## src/rtl/microwave_pkg.sv

```systemverilog
// Shared digit type and constants for the microwave M:SS countdown timer.
package microwave_pkg;

    localparam int DIGIT_W = 4;

    typedef logic [DIGIT_W-1:0] bcd_t;

    localparam bcd_t SECS_WRAP = 4'd9;
    localparam bcd_t TENS_WRAP = 4'd5;
    localparam bcd_t MINS_WRAP = 4'd9;
    localparam bcd_t DIGIT_MAX = 4'd9;

    function automatic bcd_t clamp_digit(input bcd_t d);
        return (d > DIGIT_MAX) ? DIGIT_MAX : d;
    endfunction

endpackage

```

## src/rtl/bcd_down_digit.sv

```systemverilog
// One BCD down-counting digit with clear, parallel load, borrow chain
// and a programmable wrap value loaded when it borrows from zero.
module bcd_down_digit
    import microwave_pkg::*;
#(
    parameter bcd_t WRAP = 4'd9
) (
    input  logic clk,
    input  logic clear,
    input  logic load,
    input  bcd_t load_val,
    input  logic borrow_in,
    output bcd_t value,
    output logic borrow_out,
    output logic zero
);

    assign zero       = (value == '0);
    assign borrow_out = borrow_in & zero;

    always_ff @(posedge clk) begin
        if (clear) begin
            value <= '0;
        end else if (load) begin
            value <= load_val;
        end else if (borrow_in) begin
            value <= zero ? WRAP : value - 4'd1;
        end
    end

endmodule

```

## src/rtl/microwave_timer.sv

```systemverilog
// Three-digit M:SS countdown: keypad shift-load, 1 Hz BCD countdown,
// and a done flag while the display reads 0:00.
module microwave_timer
    import microwave_pkg::*;
(
    input  logic       CLK,
    input  logic       clear,
    input  logic [3:0] digit,
    input  logic       enable,
    input  logic       loadn,
    output logic [3:0] minutes,
    output logic [3:0] tens_secs,
    output logic [3:0] secs,
    output logic       timer_done
);

    logic load;
    logic all_zero;
    logic count;
    logic secs_zero;
    logic tens_zero;
    logic mins_zero;
    logic secs_borrow;
    logic tens_borrow;
    logic underflow;
    bcd_t digit_in;

    assign load     = ~loadn;
    assign digit_in = clamp_digit(digit);
    assign all_zero = secs_zero & tens_zero & mins_zero;

    // Gating on all_zero keeps 0:00 sticky instead of wrapping to 9:59.
    assign count = loadn & enable & ~all_zero;

    bcd_down_digit #(.WRAP(SECS_WRAP)) u_secs (
        .clk       (CLK),
        .clear     (clear),
        .load      (load),
        .load_val  (digit_in),
        .borrow_in (count),
        .value     (secs),
        .borrow_out(secs_borrow),
        .zero      (secs_zero)
    );

    bcd_down_digit #(.WRAP(TENS_WRAP)) u_tens (
        .clk       (CLK),
        .clear     (clear),
        .load      (load),
        .load_val  (secs),
        .borrow_in (secs_borrow),
        .value     (tens_secs),
        .borrow_out(tens_borrow),
        .zero      (tens_zero)
    );

    bcd_down_digit #(.WRAP(MINS_WRAP)) u_mins (
        .clk       (CLK),
        .clear     (clear),
        .load      (load),
        .load_val  (tens_secs),
        .borrow_in (tens_borrow),
        .value     (minutes),
        .borrow_out(underflow),
        .zero      (mins_zero)
    );

    assign timer_done = all_zero;

    // A borrow out of the minutes digit would mean counting below 0:00.
    always_comb begin
        assert (!underflow);
    end

endmodule

```

## config.mk

```make
export PLATFORM = ihp-sg13g2
export DESIGN_NAME = microwave_timer
export DESIGN_NICKNAME = d
export VERILOG_FILES = /design/src/rtl/microwave_pkg.sv /design/src/rtl/bcd_down_digit.sv /design/src/rtl/microwave_timer.sv
export SDC_FILE = /design/constraint.sdc
export NUM_CORES = 1
export LEC_CHECK = 0
export ABC_AREA = 1
export BUFFER_PORTS_ARGS = -buffer_cell sg13g2_buf_2
export CORE_AREA = 20 20 83 86
export CTS_BUF_LIST = sg13g2_buf_8
export DETAILED_ROUTE_END_ITERATION = 12
export DIE_AREA = 0 0 103 106
export SYNTH_ARGS = -nofsm -noshare
export SYNTH_HDL_FRONTEND = slang
export SYNTH_SLANG_ARGS = --single-unit
```

## constraint.sdc

```tcl
create_clock -name CLK -period 1.05 [get_ports CLK]
set_input_delay 0.0525 -clock CLK [delete_from_list [all_inputs] [get_ports CLK]]
set_output_delay 0.0525 -clock CLK [all_outputs]
set_load 0.01 [all_outputs]
```

==> metrics, run 1 <==
RSZ-0062 raised after global routing true; Finished Cell Area 0.001969 sq mm; Slew @ Worst Pin 0.2174 ns; Initial Utilization about two fifths; latest clock arrival within the worst-skew pair 0.13 ns; Max Slew Vio Count 0; WP data required between 1 and 1.5 ns; slowest CP cell dfrbpq_2; outcome finished with violations; sequential power share 48.7%; number of synthesized register bits 12; H-tree depth 1; Starting DRT DRC Count 54; CTS Sinks 12; synth warn 1; Final Hold Viols 0; CTS buffer count 3; Slew Limit Headroom 91.33%; hold buffer count at CTS 0; Nets 180; IO buf count 20; synthesis-to-finish area growth 33.29%; ranking of synthesized cells by area dfrbpq_1 (40%), nand2_1 (9.8%), a21oi_1 (8.6%); GPL Wtd Cong around 0.5; total gr overflow 0; max-fanout violation count 0; DRT Pass-1 Iters 4; first-pass GRT wire length 5263 microns; Int Pwr 1.098 mW; Peak VDD IR approximately 9.2 mV; CP arrival about 1.1 ns; Root Driver buf_8; largest net degree at the start of global routing 8; hpwl dp about 2600 microns; synthesized area 0.001477 sq mm; crit-path cells nor2_2 > nand3_1 > nor2_2 > nand2_2 > nand2_2 > nand2_2 > nand2_2 > nand2_1 > a21oi_2; ant diodes 0; row cnt 16; DP Area 0.001840 sq mm; Setup crit start kind register; critical path class reg -> reg; commonest non-fill, non-tap cell in the layout buf_2; violated checks setup timing; delay-heaviest family, CP simple AND/OR/NAND/NOR gates; Post-DRT Antenna Nets 0; via count 880; fmax between 900 and 1000 MHz; Routed WL 3237 microns; Hold Path Class in -> reg; CTS clk-pin slew, worst paths roughly 0.03 ns; CTS tree built; sequential share of the synthesized area 39.81%; initial antenna violation count 0; WL per Instance 19.04 microns; I/O pins 21; PnR Total Power approximately 1.5 mW; Net Switching 391.5 uW; most used cell, CP nand2_2; Largest stage delay, worst path around 0.19 ns; Power Dens Cells 756.6 mW/mm^2; Residual DRC 0; Clk pwr share between 20% and 30%; Synth area leader dfrbpq_1; Via density between 5 and 6; Setup WS post-layout -0.008297 ns; Unique masters post-synth 22; leakage roughly 120 nW; most frequent cells in the layout buf_2 (21), buf_1 (20), nand2_1 (17); die width slightly above 100 microns; die area around 0.011 sq mm; final setup vio count 3; crit path max fanout 6; final worst path period need 1.058 ns; Clock Path Buffers 2; WP buf/inv 0; vias in the first global route 899; Setup WS pre-CTS 0.01073 ns; top-area cell type share of the netlist area 39.81%; Tap Cells 0; syn avg cell area ~13 sq um; Setup crit end kind register; final setup skew 0.001400 ns; cell count after synthesis 117; combinational power share 29.5%; Max Cap Viol 0; post-route setup TNS -0.01791 ns; height of the die 106 microns; fraction of layout instances using a drive strength above 1 24.12%; Final Cycle Share 100.8%; Sw Ratio 26.29%; core area 0.003774 sq mm; Overall Global Routing Usage 4.364%
[kinds of logic after synthesis]
group / synth area share [%]
AOI/OAI and AO/OA: 16.45
DFF: 39.81
other: 0.4915
xor gates and xnor gates: 2.949
buffers and inverters: 7.495
and+or+nand+nor: 32.80
[area by class of cell]
class / count / area (sq um)
sequential: 12 / 591.5
fill: 237 / 1805
tie: 12 / 87.09
clock buffer: 3 / 70.76
multi-input combinational: 86 / 794.7
inverter: 16 / 88.91
timing repair buffer: 41 / 335.7
[Yosys cell counts (all sizes together)]
library cell,instances
nor2,14
nand4,2
dfrbpq,12
nor2b,4
a21oi,14
a22oi,4
nand2b,1
nor3,3
xnor2,2
tiehi,1
o21ai,8
and2,1
nand3,8
buf,2
xor2,1
nand2,24
inv,16
[worst paths after layout]
kind | endpoint | cells after the start | slack [ns] | start
min reg2reg | u_secs.value[2] | 2 | 0.32 | u_secs.value[2]
min | u_tens.value[2] | 2 | 0.11 | clear
max | u_tens.value[3] | 9 | -0.008 | u_tens.value[1]
max reg2reg | u_tens.value[3] | 9 | -0.008 | u_tens.value[1]
[power by group through the flow]
stage	sequential (mW)	combinational (mW)	clock, mW
CTS	0.725	0.430	0.334
global route	0.730	0.495	0.358
finish	0.725	0.440	0.324
floorplan	0.754	0.239	0
global placement	0.728	0.415	0
detailed placement	0.730	0.420	0
[layer usage]
metal | vias up | routed length [microns] | GRT usage [%]
Metal3 | 21 | 1317 | 6.155
Metal5 | - | 0 | 0
Metal1 | 490 | - | -
Metal4 | 0 | 187 | 0.3678
Metal2 | 369 | 1731 | 11.86
[registers in the layout (all words and copies together) (netlist names)]
signal        cells
u_mins.value      4
u_secs.value      4
u_tens.value      4
[worst reg2reg max path: stages, from the launching register on]
cell      delay (ns)
dfrbpq_2        0.19
nor2_2          0.06
nand3_1         0.13
nor2_2          0.09
nand2_2         0.06
nand2_2         0.05
nand2_2         0.10
nand2_2         0.10
nand2_1         0.08
a21oi_2         0.08
[per-stage QoR]
step | hold slack (ns) | util [%] | std cells
after floorplan | 0.1052 | - | 128
after detailed placement | 0.2472 | 48.75 | 163
after global routing | 0.1178 | 52.16 | 170
final | 0.1077 | 52.16 | 170
after global placement | 0.2356 | 48.75 | 163
after CTS | 0.1096 | 51.01 | 167
[timing repair]
item / CTS / global route
endpoints found under the setup margin: 6 / 12
resized for setup: 3 / 6
setup buffers: 1 / 4
pin swaps: 4 / 3
Note: power is estimated with default switching activity, not from simulation.
==> run 2, diff against run 1 <==
--- a/config.mk
+++ b/config.mk
@@ -11,6 +11,7 @@
 export CTS_BUF_LIST = sg13g2_buf_8
 export DETAILED_ROUTE_END_ITERATION = 12
 export DIE_AREA = 0 0 103 106
+export REMOVE_ABC_BUFFERS = 1
 export SYNTH_ARGS = -nofsm -noshare
 export SYNTH_HDL_FRONTEND = slang
 export SYNTH_SLANG_ARGS = --single-unit
==> metrics, run 2 (synthesis results as in run 1) <==
outcome finished with violations; violated checks setup timing; Final Cycle Share 101.8% (+1.0 points); Starting DRT DRC Count 77 (+43%); Clock Path Buffers 2 (unchanged); WL per Instance 19.02 microns (about the same); Slew @ Worst Pin 0.2456 ns (+0.02823 ns); Overall Global Routing Usage 3.969% (-0.39 points); largest net degree at the start of global routing 8 (unchanged); GPL Wtd Cong 0.4951 (+0.51%); CTS tree built; Post-DRT Antenna Nets 0 (unchanged); total gr overflow 0 (unchanged); Tap Cells 0 (unchanged); CP arrival 1.08 ns (+0.02 ns); Setup WS post-layout -0.01899 ns (-0.01070 ns); Via density 5.383 (+4.0%); vias in the first global route 819 (-8.9%); worst reg2reg setup slack -0.02 ns (about the same); first-pass GRT wire length 4816 microns (-8.5%); worst r2r src u_secs.value[0]; Largest stage delay, worst path 0.21 ns (+0.02 ns); DP Area 0.001807 sq mm (-1.8%); Setup crit end kind register; Max Slew Vio Count 0 (unchanged); slowest CP cell a21oi_1; synthesis-to-finish area growth 31.33%; placed cells 158 (-3.1%); hold_ws 0.09496 ns (-0.01278 ns); Reg-to-Reg End u_mins.value[3]; final setup skew 0.001275 ns (-0.0001251 ns); Layout Cells excl Fill 167 (-1.8%); H-tree depth 1 (unchanged); core area 0.003774 sq mm (unchanged); Finished Cell Area 0.001940 sq mm (-1.5%); I/O pins 21 (unchanged); CTS clk-pin slew, worst paths 0.03 ns (about the same); initial antenna violation count 0 (unchanged); most frequent cells in the layout buf_2 (22), nand2_1 (18), buf_1 (16); fmax 935.5 MHz (-1.0%); most used cell, CP nand3_1; die width 103 microns (unchanged); Slew Limit Headroom 90.20% (-1.1 points); IO buf count 20 (unchanged); ant diodes 0 (unchanged); Root Driver buf_8; CTS buffer count 3 (unchanged); height of the die 106 microns (unchanged); PnR Total Power 1.492 mW (+0.16%); Routed WL 3177 microns (-1.9%); Nets 177 (-1.7%); Initial Utilization 39.13% (unchanged); RSZ-0062 raised after global routing true; delay-heaviest family, CP simple AND/OR/NAND/NOR gates; leakage 125.2 nW (+4.6%); via count 899 (+2.2%); final worst path period need 1.069 ns (+0.01070 ns); final setup vio count 3 (unchanged); fraction of layout instances using a drive strength above 1 23.95% (-0.17 points); hpwl dp 2488 microns (-6.1%); Setup crit start kind register; crit path max fanout 5 (-1); row cnt 16 (unchanged); hold path cells 2 (unchanged); latest clock arrival within the worst-skew pair 0.13 ns (about the same); WP buf/inv 0 (unchanged); WP data required 1.06 ns (about the same); commonest non-fill, non-tap cell in the layout buf_2; Hold Path Class in -> reg; critical path class reg -> reg; die area 0.01092 sq mm (unchanged); Residual DRC 0 (unchanged); Worst R2R Path Depth 6 (-3); DRT Pass-1 Iters 4 (unchanged); max-fanout violation count 0 (unchanged); crit-path cells nor2_2 > nand3_1 > and2_2 > a21oi_1 > nand3_1 > nor2b_1; biggest regs u_mins.value (4), u_secs.value (4), u_tens.value (4); Max Cap Viol 0 (unchanged); Hold Crit Endpoint u_tens.value[2]; Peak VDD IR 3.088 mV (-66%); Final Hold Viols 0 (unchanged); CTS Sinks 12 (unchanged); HP Start clear; Power Dens Cells 769.1 mW/mm^2 (+1.7%)
==> run 2: how the worst max path moves through the flow <==
stage,startpoint,endpoint,cells after the start
2_1_floorplan,u_secs.value[0],u_mins.value[1],9
3_3_place_gp,u_tens.value[0],u_mins.value[3],9
3_5_place_dp,u_secs.value[0],u_mins.value[3],6
4_1_cts,u_secs.value[0],u_mins.value[3],6
5_1_grt,u_secs.value[0],u_secs.value[0],10
6_report,u_secs.value[0],u_mins.value[3],6
==> run 2: worst register-to-register path, stage delays in order, from the launching register on <==
cell and delay (ns):
dfrbpq_2 0.19, nor2_2 0.08, nand3_1 0.13, and2_2 0.14, a21oi_1 0.21, nand3_1 0.12
nor2b_1 0.09
==> run 2: per-layer routing <==
metal	vias to the layer above	wire, microns	global-route usage (%)	part of all wire, %
Metal5	-	0	0	0
Metal4	0	161	0	5.1
Metal3	35	1283	5.991	40
Metal2	384	1732	10.57	55
Metal1	480	-	-	-
==> run 2: area by class of cell <==
| class | count | area (sq um) |
|---|---|---|
| inverters | 16 | 96.16 |
| repair buffers | 38 | 315.7 |
| tie cells | 12 | 87.09 |
| multi-input cells | 86 | 780.2 |
| fillers | 222 | 1834 |
| flip-flops and latches | 12 | 589.7 |
| clock buffers | 3 | 70.76 |
==> run 2: what timing repair did <==
action / 4_1_cts / 5_1_grt
setup buffers: 0 / 6
hold buffers: 0 / 0
setup endpoints to repair: 0 / 11
resized for setup: 0 / 7
==> run 2: metrics by stage <==
stage / util, % / TNS (ns) / setup slack [ns]
3_3_place_gp: 47.88 / 0 / 0.03555
4_1_cts: 49.76 / 0 / 0.001677
5_1_grt: 51.39 / -0.8066 / -0.09332
3_5_place_dp: 47.88 / 0 / 0.02551
2_1_floorplan: - / 0 / 0.04743
6_report: 51.39 / -0.03433 / -0.01899
==> run 2: where the power goes <==
part / total, mW / internal (mW) / switching (mW)
logic: 0.441 / 0.186 / 0.255
clock network: 0.327 / 0.211 / 0.117
registers: 0.723 / 0.700 / 0.0235
total: 1.49 / 1.10 / 0.395
==> run 3, diff against run 2 <==
--- a/config.mk
+++ b/config.mk
@@ -7,6 +7,7 @@
 export LEC_CHECK = 0
 export ABC_AREA = 1
 export BUFFER_PORTS_ARGS = -buffer_cell sg13g2_buf_2
+export CAP_MARGIN = 20
 export CORE_AREA = 20 20 83 86
 export CTS_BUF_LIST = sg13g2_buf_8
 export DETAILED_ROUTE_END_ITERATION = 12
@@ -14,4 +15,5 @@
 export REMOVE_ABC_BUFFERS = 1
 export SYNTH_ARGS = -nofsm -noshare
 export SYNTH_HDL_FRONTEND = slang
+export SYNTH_HIERARCHICAL = 1
 export SYNTH_SLANG_ARGS = --single-unit
==> metrics, run 3 <==
Overall Global Routing Usage 4.778% (+0.81 points); first-pass GRT wire length 5702 microns (+18%); Critical Path Start u_tens/value[0]; Routed WL 3596 microns (+13%); RSZ-0062 raised after global routing true; die width 103 microns (unchanged); total gr overflow 0 (unchanged); HP Start clear; leakage 104.9 nW (-16%); CTS buffer count 3 (unchanged); WL per Instance 17.89 microns (-6.0%); Hold Path Class in -> reg; Max Slew Vio Count 0 (unchanged); biggest regs u_mins/value (4), u_secs/value (4), u_tens/value (4); placed cells 188 (+19%); ant diodes 0 (unchanged); CTS clk-pin slew, worst paths 0.03 ns (about the same); max-fanout violation count 0 (unchanged); violated checks setup timing; Setup crit start kind register; final core occ 60.19% (+8.8 points); Initial Utilization 40.34% (+1.2 points); Setup crit end kind register; vias in the first global route 999 (+22%); Layout Cells excl Fill 201 (+20%); Slew Limit Headroom 94.09% (+3.9 points); WP data required 1.06 ns (about the same); CP arrival 1.24 ns (+0.16 ns); PnR Total Power 1.276 mW (-14%); crit path max fanout 5 (unchanged); via count 981 (+9.1%); Nets 211 (+19%); row cnt 16 (unchanged); Max Cap Viol 0 (unchanged); fmax 810.3 MHz (-13%); Setup WS post-layout -0.1842 ns (-0.1652 ns); Post-DRT Antenna Nets 0 (unchanged); largest net degree at the start of global routing 9 (+1); hpwl dp 2810 microns (+13%); critical path class reg -> reg; I/O pins 21 (unchanged); syn avg cell area 12.48 sq um (-1.2%); CTS tree built; Residual DRC 0 (unchanged); Tap Cells 0 (unchanged); GPL Wtd Cong 0.4731 (-4.4%); Starting DRT DRC Count 71 (-7.8%); H-tree depth 1 (unchanged); Peak VDD IR 7.487 mV (+140%); latest clock arrival within the worst-skew pair 0.13 ns (about the same); Power Dens Cells 561.5 mW/mm^2 (-27%); cell count after synthesis 122 (+4.3%); Final Cycle Share 117.5% (+16 points); hold_ws 0.1133 ns (+0.01834 ns); height of the die 106 microns (unchanged); most frequent cells in the layout buf_1 (45), buf_2 (21), inv_1 (14), nor2_2 (14), nand2_1 (13); Clock Path Buffers 2 (unchanged); Slew @ Worst Pin 0.1482 ns (-0.09740 ns); final setup vio count 12 (+9); synthesized area 0.001522 sq mm (+3.1%); synthesis-to-finish area growth 49.23%; commonest non-fill, non-tap cell in the layout buf_1; Final Hold Viols 0 (unchanged); Via density 4.881 (-9.3%); synth warn 6 (+5); die area 0.01092 sq mm (unchanged); final setup skew 0.0001483 ns (-0.001127 ns); Root Driver buf_8; CTS Sinks 12 (unchanged); core area 0.003774 sq mm (unchanged); IO buf count 20 (unchanged); DRT Pass-1 Iters 4 (unchanged); initial antenna violation count 0 (unchanged); final worst path period need 1.234 ns (+0.1652 ns); outcome finished with violations; fraction of layout instances using a drive strength above 1 33.33% (+9.4 points); worst r2r src u_tens/value[0]
run 3: cell count changes in the layout (fill, tap and decap cells not counted), sizes merged, moves of 4 or more:
cell / delta
buf: +29
nor2: +7
o21ai: -6
inv: +5
nor2b: +5
a22oi: +4
run 3: layout make-up:
cell class                 instances  area, sq um
inverter                          21        130.6
multi-input combinational         86        845.5
sequential                        12        596.9
timing repair buffer              67        540.7
tie                               12        87.09
fill                             217         1502
clock buffer                       3        70.76
run 3: power breakdown:
part,total [mW],internal [mW],switching (mW)
Combinational,0.285,0.129,0.155
Sequential,0.663,0.654,0.00944
Clock,0.327,0.211,0.117
run 3: stage by stage:
step                setup slack [ns]  area (sq um)  TNS [ns]
floorplan                    -0.3635          1588    -1.635
global placement             -0.2207          2054    -1.018
detailed placement           -0.2795          2054    -1.478
CTS                          -0.1902          2195    -1.563
global route                 -0.2893          2272    -2.778
finish                       -0.1842          2272    -1.649
run 3: worst max-delay path, stage by stage (launching register included):
cell	delay, ns
dfrbpq_2	0.18
nor2_2	0.07
nand2_2	0.06
nor2_2	0.08
nand2_2	0.07
nor2b_2	0.07
nor2_2	0.05
inv_2	0.04
nor3_2	0.04
inv_2	0.04
nor3_2	0.03
buf_1	0.07
nor2_2	0.09
buf_1	0.10
nand2_2	0.05
a21oi_2	0.06
run 3: worst paths after layout:
| path | to | slack [ns] | cells after the start |
|---|---|---|---|
| setup reg to reg | u_mins/value[2] | -0.18 | 15 |
| setup / recovery | u_mins/value[2] | -0.18 | 15 |
| hold reg to reg | u_mins/value[2] | 0.39 | 3 |
| hold / removal | u_mins/value[2] | 0.11 | 2 |
run 3: timing repair:
item / 4_1_cts / 5_1_grt
pin swaps: 14 / 11
endpoints found under the setup margin: 11 / 13
setup buffers: 6 / 7
hold buffers: 0 / 0
gates resized for setup: 9 / 14
run 3: routing by layer:
layer   routed length, microns  GRT usage (%)
Metal2                    2046          13.47
Metal3                    1429          6.682
Metal4                     115              0
Metal5                       4              0
